File: src/rtl/uart_axis_cfg.sv
// Parametrised AXI-stream UART with per-word error flags, overrun pulse and internal loopback.
// TX and RX are independent bit-timed FSMs; the RX source is muxed ahead of a 2-flop synchroniser.
module uart_axis_cfg #(
  parameter int DATA_WIDTH   = 8,
  parameter int CLKS_PER_BIT = 868,
  parameter int PARITY       = 0,
  parameter int STOP_BITS    = 1
) (
  input  logic                  aclk,
  input  logic                  arst,
  input  logic [DATA_WIDTH-1:0] s_data_tdata,
  input  logic                  s_data_tvalid,
  output logic                  s_data_tready,
  output logic [DATA_WIDTH-1:0] m_data_tdata,
  output logic                  m_data_tvalid,
  input  logic                  m_data_tready,
  output logic [1:0]            m_data_tuser,
  output logic                  overrun,
  input  logic                  loopback,
  input  logic                  rx,
  output logic                  tx
);
  localparam int TW = $clog2(CLKS_PER_BIT);
  localparam int IW = $clog2(DATA_WIDTH + 1);
  localparam logic [TW-1:0] T_BIT  = TW'(CLKS_PER_BIT - 1);
  localparam logic [TW-1:0] T_HALF = TW'(CLKS_PER_BIT / 2 - 1);
  localparam logic [IW-1:0] I_LAST = IW'(DATA_WIDTH - 1);
  localparam logic [IW-1:0] I_STOP = IW'(STOP_BITS - 1);

  typedef enum logic [2:0] {S_IDLE, S_START, S_DATA, S_PAR, S_STOP} state_e;

  state_e                tx_st_q;
  logic [TW-1:0]         tx_tmr_q;
  logic [IW-1:0]         tx_idx_q;
  logic [DATA_WIDTH-1:0] tx_sh_q;
  logic                  tx_par_q, tx_q, tready_q;

  // Start bit is driven on the accepting edge, so the frame begins with zero latency.
  always_ff @(posedge aclk or posedge arst) begin
    if (arst) begin
      tx_st_q  <= S_IDLE;
      tx_tmr_q <= '0;
      tx_idx_q <= '0;
      tx_sh_q  <= '0;
      tx_par_q <= 1'b0;
      tx_q     <= 1'b1;
      tready_q <= 1'b1;
    end else begin
      case (tx_st_q)
        S_IDLE: if (s_data_tvalid && tready_q) begin
          tx_sh_q  <= s_data_tdata;
          tx_par_q <= (PARITY == 1) ? ~^s_data_tdata : ^s_data_tdata;
          tx_q     <= 1'b0;
          tready_q <= 1'b0;
          tx_tmr_q <= T_BIT;
          tx_st_q  <= S_START;
        end
        S_START: if (tx_tmr_q == '0) begin
          tx_tmr_q <= T_BIT;
          tx_idx_q <= '0;
          tx_q     <= tx_sh_q[0];
          tx_sh_q  <= tx_sh_q >> 1;
          tx_st_q  <= S_DATA;
        end else tx_tmr_q <= tx_tmr_q - 1'b1;
        S_DATA: if (tx_tmr_q == '0) begin
          tx_tmr_q <= T_BIT;
          if (tx_idx_q == I_LAST) begin
            tx_idx_q <= '0;
            tx_q     <= (PARITY != 0) ? tx_par_q : 1'b1;
            tx_st_q  <= (PARITY != 0) ? S_PAR : S_STOP;
          end else begin
            tx_idx_q <= tx_idx_q + 1'b1;
            tx_q     <= tx_sh_q[0];
            tx_sh_q  <= tx_sh_q >> 1;
          end
        end else tx_tmr_q <= tx_tmr_q - 1'b1;
        S_PAR: if (tx_tmr_q == '0) begin
          tx_tmr_q <= T_BIT;
          tx_q     <= 1'b1;
          tx_st_q  <= S_STOP;
        end else tx_tmr_q <= tx_tmr_q - 1'b1;
        S_STOP: if (tx_tmr_q == '0) begin
          if (tx_idx_q == I_STOP) begin
            tx_idx_q <= '0;
            tready_q <= 1'b1;
            tx_st_q  <= S_IDLE;
          end else begin
            tx_idx_q <= tx_idx_q + 1'b1;
            tx_tmr_q <= T_BIT;
          end
        end else tx_tmr_q <= tx_tmr_q - 1'b1;
        default: tx_st_q <= S_IDLE;
      endcase
    end
  end

  assign tx            = loopback ? 1'b1 : tx_q;
  assign s_data_tready = tready_q;

  logic rx_src, sync1_q, sync2_q;
  assign rx_src = loopback ? tx_q : rx;

  always_ff @(posedge aclk or posedge arst) begin
    if (arst) begin
      sync1_q <= 1'b1;
      sync2_q <= 1'b1;
    end else begin
      sync1_q <= rx_src;
      sync2_q <= sync1_q;
    end
  end

  state_e                rx_st_q;
  logic [TW-1:0]         rx_tmr_q;
  logic [IW-1:0]         rx_idx_q;
  logic [DATA_WIDTH-1:0] rx_sh_q, m_tdata_q;
  logic [1:0]            m_tuser_q;
  logic                  rx_perr_q, m_tvalid_q, ovr_q;

  always_ff @(posedge aclk or posedge arst) begin
    if (arst) begin
      rx_st_q    <= S_IDLE;
      rx_tmr_q   <= '0;
      rx_idx_q   <= '0;
      rx_sh_q    <= '0;
      rx_perr_q  <= 1'b0;
      m_tdata_q  <= '0;
      m_tuser_q  <= '0;
      m_tvalid_q <= 1'b0;
      ovr_q      <= 1'b0;
    end else begin
      ovr_q <= 1'b0;
      if (m_tvalid_q && m_data_tready) m_tvalid_q <= 1'b0;
      case (rx_st_q)
        S_IDLE: begin
          rx_perr_q <= 1'b0;
          if (!sync2_q) begin
            rx_tmr_q <= T_HALF;
            rx_st_q  <= S_START;
          end
        end
        S_START: if (rx_tmr_q == '0) begin
          rx_tmr_q <= T_BIT;
          rx_idx_q <= '0;
          rx_st_q  <= sync2_q ? S_IDLE : S_DATA;
        end else rx_tmr_q <= rx_tmr_q - 1'b1;
        S_DATA: if (rx_tmr_q == '0) begin
          rx_tmr_q <= T_BIT;
          rx_sh_q  <= {sync2_q, rx_sh_q[DATA_WIDTH-1:1]};
          if (rx_idx_q == I_LAST) rx_st_q <= (PARITY != 0) ? S_PAR : S_STOP;
          else rx_idx_q <= rx_idx_q + 1'b1;
        end else rx_tmr_q <= rx_tmr_q - 1'b1;
        S_PAR: if (rx_tmr_q == '0) begin
          rx_tmr_q  <= T_BIT;
          rx_perr_q <= sync2_q != ((PARITY == 1) ? ~^rx_sh_q : ^rx_sh_q);
          rx_st_q   <= S_STOP;
        end else rx_tmr_q <= rx_tmr_q - 1'b1;
        // Only the first stop bit is sampled; a held word blocks the new one.
        S_STOP: if (rx_tmr_q == '0) begin
          rx_st_q <= S_IDLE;
          if (!m_tvalid_q || m_data_tready) begin
            m_tdata_q  <= rx_sh_q;
            m_tuser_q  <= {~sync2_q, rx_perr_q};
            m_tvalid_q <= 1'b1;
          end else ovr_q <= 1'b1;
        end else rx_tmr_q <= rx_tmr_q - 1'b1;
        default: rx_st_q <= S_IDLE;
      endcase
    end
  end

  assign m_data_tdata  = m_tdata_q;
  assign m_data_tuser  = m_tuser_q;
  assign m_data_tvalid = m_tvalid_q;
  assign overrun       = ovr_q;
endmodule
File: config.mk
export PLATFORM = asap7
export DESIGN_NAME = uart_axis_cfg
export DESIGN_NICKNAME = d
export VERILOG_FILES = /design/src/rtl/uart_axis_cfg.sv
export SDC_FILE = /design/constraint.sdc
export NUM_CORES = 1
export LEC_CHECK = 0
export ABC_AREA = 1
export CORE_MARGIN = 2
export CORE_UTILIZATION = 58
export CORNER = WC
export DETAILED_ROUTE_END_ITERATION = 8
export DONT_BUFFER_PORTS = 1
export HOLD_SLACK_MARGIN = 2.0
export PLACE_DENSITY = 0.79
export RECOVER_POWER = 50
export SLEW_MARGIN = 20
export SYNTH_ARGS = -nofsm -noshare
export SYNTH_HDL_FRONTEND = slang
export SYNTH_SLANG_ARGS = --single-unit
File: constraint.sdc
# times in ps, capacitances in fF
create_clock -name aclk -period 440 [get_ports aclk]
set_input_delay 66 -clock aclk [delete_from_list [all_inputs] [get_ports aclk]]
set_output_delay 66 -clock aclk [all_outputs]
set_load 2 [all_outputs]
==> results of run 1 <==
[power groups by stage]
stage	combinational, W	sequential (W)	clock [W]
2_1_floorplan	0.000278	0.000166	0
3_3_place_gp	0.000300	0.000165	0
3_5_place_dp	0.000305	0.000165	0
4_1_cts	0.000311	0.000161	0.0000964
5_1_grt	0.000328	0.000163	0.000102
6_report	0.000311	0.000161	0.0000947
[cell families after synthesis]
family,after synthesis,share of synthesized area (%)
simple gates,172,28.3
compound gates,122,20.9
buf+inv,79,6.99
flops,67,39.5
xor+xnor,17,4.24
other cells,1,0.0681
[cell type report]
type,instances,share of cell area (%)
Clock inverter,5,0.713
Timing Repair Buffer,54,5.66
Tie cell,67,3.98
Clock buffer,11,1.45
Tap cell,76,3.01
Sequential cell,67,34.5
Multi-Input combinational cell,311,46.7
Inverter,65,4.04
[registers in the layout, indices dropped and copies added (netlist names), 2 cells and up]
signal        count
tx_st_q           3
rx_idx_q          4
tx_sh_q           8
rx_st_q           3
tx_idx_q          4
tx_tmr_q         10
m_data_tdata      8
m_data_tuser      2
rx_sh_q           8
rx_tmr_q         10
[worst max-delay path by stage]
| stage | from | endpoint | cells after the start |
|---|---|---|---|
| after floorplan | rx_tmr_q[1] | rx_idx_q[0] | 9 |
| after global placement | tx_st_q[1] | tx_sh_q[1] | 6 |
| after detailed placement | rx_tmr_q[0] | rx_idx_q[1] | 8 |
| after CTS | rx_tmr_q[0] | rx_sh_q[4] | 6 |
| after global routing | tx_st_q[2] | tx_st_q[2] | 9 |
| final | tx_tmr_q[6] | tx_tmr_q[0] | 8 |
[through the flow]
| stage | cell area [µm²] | hold WS, ps | power, W | setup slack (ps) |
|---|---|---|---|---|
| 3_5_place_dp | 70.0 | 76.3 | 0.000471 | 7.57 |
| 6_report | 73.6 | 13.9 | 0.000567 | 14.4 |
| 2_1_floorplan | 67.2 | 67.2 | 0.000444 | 11.0 |
| 4_1_cts | 72.9 | 5.71 | 0.000569 | 1.53 |
| 5_1_grt | 73.6 | 4.01 | 0.000593 | 0.0746 |
| 3_3_place_gp | 70.0 | 76.3 | 0.000465 | 12.1 |
[repair_timing]
| action | 4_1_cts | 5_1_grt |
|---|---|---|
| setup endpoints to repair | 1 | 24 |
| pin swaps | 0 | 1 |
| hold buffers | 17 | 1 |
| setup buffers | 2 | 7 |
| hold endpoints to repair | 40 | 1 |
| resized for setup | 0 | 2 |
[critical path, stage by stage, from the launching register on]
cell,delay (ps)
DFFASRHQNx1,123
NAND2x1,36
NOR2x1,33
NAND2x2,37
NOR2x1,29
AOI21x1,29
BUFx3,54
OAI22x1,26
NAND2x1,27
[cell usage in the layout, fill, tap and decap left out, drive strengths merged, types with 4 or more instances in the layout]
cell type  count
NAND2         83
INV           70
DFFASRHQN     67
TIEHI         67
BUF           65
OAI21         53
AO21          39
NOR2          35
NAND3         15
AND2          15
OR3           15
XOR2          13
AOI21         12
OA21           7
OAI22          6
AND3           6
AOI22          4
XNOR2          4
[per-layer routing]
layer	vias up	share of wire (%)
M7	-	0
M6	0	0
M5	0	3.0
M4	29	6.3
M3	148	54
M2	2265	36
M1	1635	-
==> reports/metrics.yaml, run 1 <==
rsz0062_at_grt: "false"
crit_required_ps: 510
cts_made_buffers: 9
period_minus_slack_ps: 426
grt_use_m3_pct: 13.5
synth_top_area_cell: "DFFASRHQNx1"
comb_power_share_pct: 54.9
cp_max_fo: 10
netlist-cell-type-count: 31
fp.dieW_um: 14.5
worst_pin_slew_ps: 181
syn_avg_cell_area_um2: 0.140
max_freq_mhz: 2350
hold_depth: 3
async_reset_ff_share_pct: 100
hp-start: "m_data_tready"
io_buffers: 0
m4_length_um: 66
hold_class: "input port to register"
cap_violations: 0
dp_hpwl_um: 790
ios: 28
row_count: 38
ys_seq_area_share_pct: 39.5
ys_top_cells_by_area: "DFFASRHQNx1, OAI21x1, NAND2x1"
synth_most_common_cell: "DFFASRHQNx1"
h-tree-depth: 3
arrival_ps: 496
wl_m3_um: 565
yosys_most_used_dff: "DFFASRHQNx1"
fp.dieH_um: 14.5
wirelength_mm: 1.05
initialDrtViolationCount: 89
core-area_um2: 107
criticalPathCategory: "register to register"
timing.rr.end: "tx_tmr_q[0]"
grt_use_m2_pct: 13.4
p_switching_w: 0.000271
postRouteAntennaNets: 0
grtUsagem4_pct: 1.73
grt_pass1_vias: 3905
drive_above_1_share_pct: 27.8
r2r_slack_ps: 14
wl_per_cell_um: 1.59
min_to: "m_data_tvalid"
finalCritPeriodShare_pct: 96.7
skew_ps: 10.4
finalMaxSlewViolations: 0
area_delta_synth_final_pct: 14.6
num_vias: 4077
clk_latency_ps: 100
grt_max_degree: 27
clk_pin_slew_ps: 61
r2r_cells: 8
max_slew_margin_pct: 43.5
ir_drop_v: 0.00317
powerDensity_nw_per_um2: 7700
finalSetupTns_ps: 0
power.leakage_nw: 796
ys_warn_count: 1
cts.sinks: 67
grt_most_used_layer: "M3"
p_int_w: 0.000295
grt_pass1_wl_mm: 1.79
seqCellArea_um2: 25.4
n_antenna_cell: 0
synthesis.area_um2: 64.3
status: "complete, no violations"
cts_buffer_depth: 2
ys_seq_elements: 67
viasPerCell: 6.21
pwr-share-clk_pct: 16.7
initial_core_util_pct: 60.1
setup-violations-final: 0
wl_m2_um: 381
endpoint_kind: "register"
ys_top_cells_by_count: "DFFASRHQNx1, NAND2x1, INVx1, OAI21x1, AO21x1"
root_buffer: "BUFx2"
nets: 589
cts_tree: "built"
netlist_instances: 458
start_kind: "register"
die-area_um2: 211
filler_cell_count: 568
drc: 0
utilization_pct: 68.9
finalNonFillerCells: 656
hold_viol_final: 0
gp_congestion: 0.514
dr.pass1.iters: 3
yosysTopAreaCellShare_pct: 39.5
reg2reg_from: "tx_tmr_q[6]"
seqPwrFrac_pct: 28.4
grt_usage_pct: 6.30
grt_overflow: 0
multi_input_area_um2: 34.4
placedCellCount: 613
p_sw_share_pct: 47.8
No activity file was read; power rests on OpenSTA's default activity.
==> inputs of run 2 (changes only) <==
Settings changed: PLACE_DENSITY 0.79 to 0.82, SKIP_LAST_GASP from default to 1.
==> reports/metrics.yaml, run 2 (synthesis results as in run 1) <==
status: "finished with violations"  # was complete, no violations
violations: "max-slew violations"
dp_slack_ps: 10.1  # was 7.57 ps
powerDensity_nw_per_um2: 7610  # was 7700 nW/µm²
viasPerCell: 6.31  # was 6.21
grt_max_degree: 43  # was 27
fp.dieW_um: 14.5  # unchanged
rsz0062_at_grt: "false"  # unchanged
die-area_um2: 211  # unchanged
filler_cell_count: 549  # was 568
ios: 28  # unchanged
finalMaxSlewViolations: 43  # was 0
core-area_um2: 107  # unchanged
cp_max_fo: 15  # was 10
row_count: 38  # unchanged
seqPwrFrac_pct: 29.2  # was 28.4%
p_sw_share_pct: 48.6  # was 47.8%
grt_pass1_wl_mm: 1.71  # was 1.79 mm
hold_viol_final: 0  # unchanged
clk_pin_slew_ps: 56  # was 61 ps
initialDrtViolationCount: 59  # was 89
wirelength_mm: 1.00  # was 1.05 mm
grt_usage_pct: 5.96  # was 6.30%
cts_made_buffers: 9  # unchanged
fin_area_um2: 72.5  # was 73.6 µm²
cts_buffer_depth: 2  # unchanged
period_minus_slack_ps: 430  # was 426 ps
initial_core_util_pct: 60.1  # unchanged
clk_latency_ps: 97  # was 100 ps
worst_pin_slew_ps: 588  # was 181 ps
comb_power_share_pct: 57.0  # was 54.9%
root_buffer: "BUFx2"  # unchanged
finalSetupTns_ps: 0  # unchanged
grt_overflow: 0  # unchanged
nets: 580  # was 589
gp_congestion: 0.542  # was 0.514
h-tree-depth: 3  # unchanged
cts_tree: "built"  # unchanged
area_delta_synth_final_pct: 12.9  # was 14.6%
start_kind: "register"  # unchanged
p_int_w: 0.000283  # was 0.000295 W
placed_area_um2: 70.1  # was 70.0 µm²
hold_class: "input port to register"  # unchanged
ir_drop_v: 0.00334  # was 0.00317 V
p_total_w: 0.000552  # was 0.000567 W
postRouteAntennaNets: 0  # unchanged
max_freq_mhz: 2330  # was 2350 MHz
dr.pass1.iters: 4  # was 3
drive_above_1_share_pct: 26.8  # was 27.8%
n_antenna_cell: 0  # unchanged
criticalPathCategory: "register to register"  # unchanged
setup_ws_ps: 10.3  # was 14.4 ps
cap_violations: 0  # unchanged
final_cell_mix: "DFFASRHQNx1, TIEHIx1, NAND2x1"  # unchanged
cts.sinks: 67  # unchanged
power.leakage_nw: 767  # was 796 nW
arrival_ps: 497  # was 496 ps
utilization_pct: 67.8  # was 68.9%
dp_hpwl_um: 758  # was 790 µm
endpoint_kind: "register"  # unchanged
max_slew_margin_pct: -83.7  # was 43.5%
drc: 0  # unchanged
reg_top3: "rx_tmr_q x10, tx_tmr_q x10"  # unchanged
pwr-share-clk_pct: 13.8  # was 16.7%
grt_pass1_vias: 3923  # was 3905
fp.dieH_um: 14.5  # unchanged
crit_required_ps: 507  # was 510 ps
p_switching_w: 0.000268  # was 0.000271 W
io_buffers: 0  # unchanged
setup-violations-final: 0  # unchanged
finalCritPeriodShare_pct: 97.7  # was 96.7%
num_vias: 4080  # was 4077
wl_per_cell_um: 1.55  # was 1.59 µm
skew_ps: 10.2  # was 10.4 ps
-- run 2: cell count changes in the layout (fill, tap and decap cells not counted), sizes merged --
cell and delta:
BUF -10, INV +1
-- run 2: critical path: stages, from the launching register on --
cell	delay, ps
DFFASRHQNx1	127
INVx1	42
AND3x4	56
NOR2x2	21
AO21x2	77
AO21x2	59
NAND2x2	16
-- run 2: final cells by class --
type	count	area (µm²)	share of cell area (%)
multi-input cells	311	34.4	47.4
flip-flops and latches	67	25.4	35.0
repair buffers	45	3.41	4.70
inverters	65	2.97	4.10
tie cells	67	2.93	4.04
well taps	76	2.22	3.06
clock buffers	10	0.729	1.01
clock inverters	6	0.496	0.684
-- run 2: path summary, 6_finish.rpt --
path                                 start     endpoint  slack, ps  depth (start not counted)
worst min register to register     sync1_q      sync2_q         67                          1
min in group asynchronous             arst   rx_sh_q[1]        120                          2
max in group asynchronous             arst  rx_tmr_q[7]         65                          3
worst max-delay path            tx_st_q[1]   tx_sh_q[7]         10                          6
worst max register to register  tx_st_q[1]   tx_sh_q[7]         10                          6
worst min-delay path                    rx      sync1_q         18                          3
-- run 2: layer usage --
layer | vias to the layer above | wire length [µm] | track usage (%) | share of wire, %
M7 | - | 0 | 0 | 0
M6 | 0 | 0 | 0 | 0
M5 | 0 | 27 | 1.79 | 2.7
M4 | 26 | 62 | 1.84 | 6.2
M3 | 148 | 542 | 12.8 | 54
M2 | 2289 | 370 | 12.5 | 37
M1 | 1617 | - | - | -
-- run 2: what timing repair did --
item	in CTS	in global routing
gates resized for setup	0	3
hold buffers	14	0
endpoints found under the hold margin	46	0
setup buffers	0	3
setup endpoints to repair	0	11
-- run 2: stage by stage --
stage,hold slack (ps),instances
2_1_floorplan,67.2,524
3_3_place_gp,68.4,614
3_5_place_dp,68.6,614
4_1_cts,5.61,644
5_1_grt,5.12,647
6_report,17.6,647
-- run 2: power by group through the flow --
stage	logic (W)	clock network, W	registers [W]
floorplan	0.000278	0	0.000166
global placement	0.000304	0	0.000165
detailed placement	0.000308	0	0.000165
CTS	0.000311	0.0000783	0.000162
global route	0.000329	0.0000829	0.000163
finish	0.000314	0.0000764	0.000161
==> inputs of run 3 (changes only) <==
Settings changed: CORE_UTILIZATION 58 to 45, PLACE_DENSITY 0.82 to 0.67.
==> reports/metrics.yaml, run 3 (synthesis results as in run 1) <==
status: "complete, no violations"  # was finished with violations
grt_pass1_wl_mm: 1.72  # was 1.71 mm
postRouteAntennaNets: 0  # unchanged
clk_pin_slew_ps: 33  # was 56 ps
ios: 28  # unchanged
wirelength_um: 997  # was 1.00 mm
max_freq_mhz: 2360  # was 2330 MHz
cap_violations: 0  # unchanged
nets: 581  # was 580
cts_tree: "built"  # unchanged
drive_above_1_share_pct: 26.6  # was 26.8%
r2r_slack_ps: 16  # was 10 ps
p_total_w: 0.000580  # was 0.000552 W
clk_latency_ps: 92  # was 97 ps
worst_pin_slew_ps: 283  # was 588 ps
cts.sinks: 67  # unchanged
reg_top3: "rx_tmr_q x10, tx_tmr_q x10"  # unchanged
wl_per_cell_um: 1.52  # was 1.55 µm
period_minus_slack_ps: 424  # was 430 ps
powerDensity_nw_per_um2: 7890  # was 7610 nW/µm²
setup_ws_ps: 16.3  # was 10.3 ps
filler_cell_count: 724  # was 549
ir_drop_v: 0.00291  # was 0.00334 V
dp_slack_ps: 12.7  # was 10.1 ps
cp_max_fo: 14  # was 15
grt_overflow: 0  # unchanged
max_slew_margin_pct: 11.6  # was -83.7%
die-area_um2: 254  # was 211 µm²
initial_core_util_pct: 46.6  # was 60.1%
skew_ps: 6.04  # was 10.2 ps
wl_m3_um: 491  # was 542 µm
hold_viol_final: 0  # unchanged
slowest_stage: "DFFASRHQNx1"  # unchanged
grt_pass1_vias: 3888  # was 3923
criticalPathCategory: "register to register"  # unchanged
slowest_delay_ps: 126  # was 127 ps
final_cell_mix: "DFFASRHQNx1, TIEHIx1, NAND2x1"  # unchanged
area_delta_synth_final_pct: 14.4  # was 12.9%
start_kind: "register"  # unchanged
path_cells: "INVx1 -> AND3x1 -> NOR2x2 -> BUFx2 -> NAND2x1 -> OAI21x1 -> NAND3x1 -> NAND2x2"  # was INVx1 -> AND3x4 -> NOR2x2 -> AO21x2 -> AO21x2 -> NAND2x2
root_buffer: "BUFx4"  # was BUFx2
finalCritPeriodShare_pct: 96.3  # was 97.7%
dr.pass1.iters: 3  # was 4
io_buffers: 0  # unchanged
hold_class: "input port to register"  # unchanged
crit_required_ps: 527  # was 507 ps
viasPerCell: 6.03  # was 6.31
fp.dieH_um: 15.9  # was 14.5 µm
gp_congestion: 0.524  # was 0.542
grt_max_degree: 44  # was 43
cts_buffer_depth: 2  # unchanged
power.leakage_nw: 787  # was 767 nW
arrival_ps: 511  # was 497 ps
hold_ws_ps: 7.62  # was 17.6 ps
grt_usage_pct: 5.13  # was 5.96%
initialDrtViolationCount: 95  # was 59
row_count: 43  # was 38
wl_m2_um: 426  # was 370 µm
fp.dieW_um: 15.9  # was 14.5 µm
dp_hpwl_um: 767  # was 758 µm
setup-violations-final: 0  # unchanged
endpoint_kind: "register"  # unchanged
core-area_um2: 138  # was 107 µm²
n_antenna_cell: 0  # unchanged
finalMaxSlewViolations: 0  # was 43
drc: 0  # unchanged
m4_length_um: 52  # was 62 µm
h-tree-depth: 3  # unchanged
cts_made_buffers: 9  # unchanged
num_vias: 3968  # was 4080
==> run 3: changes by cell type in the layout (fill, tap and decap cells not counted), moves of 2 or more <==
cell    delta
BUFx4      +9
BUFx3      -2
INVx3      -3
BUFx2      -6
AO21x2     -2
AO21x1     +2
BUFx10     +3
==> run 3: metal layers <==
metal  global-route usage, %  vias to the layer above  share of wire (%)
M7                         0                        -                  0
M5                      1.84                        0                2.7
M2                      11.5                     2236                 43
M3                      10.1                       91                 49
M4                      1.67                       22                5.2
M6                         0                        0                  0
M1                         -                     1619                  -
==> run 3: metrics by stage <==
stage	std cells	area (µm²)	util, %	setup TNS [ps]
3_5_place_dp	629	70.8	51.3	0
4_1_cts	654	73.3	53.1	0
6_report	658	73.5	53.3	0
5_1_grt	658	73.5	53.3	-1.17
2_1_floorplan	524	67.2	-	0
3_3_place_gp	629	70.8	51.3	0
==> run 3: cell type report <==
| class | count | area, µm² | area share, % |
|---|---|---|---|
| inverters | 65 | 2.97 | 4.05 |
| repair buffers | 46 | 3.50 | 4.76 |
| clock buffers | 14 | 1.68 | 2.28 |
| tie cells | 67 | 2.93 | 3.99 |
| clock inverters | 2 | 0.175 | 0.238 |
| flip-flops and latches | 67 | 25.4 | 34.6 |
| well taps | 86 | 2.51 | 3.41 |
| multi-input cells | 311 | 34.3 | 46.7 |
==> run 3: report_power, final <==
group          internal (W)  total (W)  switching, W  leakage, nW
combinational      0.000119   0.000312      0.000193          606
clock             0.0000563   0.000107     0.0000503         32.3
sequential         0.000141   0.000161     0.0000199          148
total              0.000316   0.000580      0.000263          787
==> run 3: worst max-delay path: cells and delay by family (launching register included) <==
| kind | cells | cell delay (ps) |
|---|---|---|
| simple gates | 5 | 175 |
| flops | 1 | 126 |
| buf+inv | 2 | 92 |
| compound gates | 1 | 25 |
==> run 3: worst paths after layout <==
| path | start | to | cells after the start |
|---|---|---|---|
| worst max-delay path | tx_st_q[0] | tx_sh_q[1] | 8 |
| max in group asynchronous | arst | rx_tmr_q[6] | 5 |
| worst min-delay path | s_data_tdata[6] | tx_sh_q[6] | 4 |
| worst min register to register | sync1_q | sync2_q | 1 |
| min in group asynchronous | arst | tx_q | 4 |
| worst max register to register | tx_st_q[0] | tx_sh_q[1] | 8 |
==> run 3: repair_timing <==
item / in CTS / in global routing
endpoints found under the setup margin: 0 / 9
hold buffers: 9 / 2
hold endpoints to repair: 28 / 2
setup buffers: 0 / 2
gates resized for setup: 0 / 1
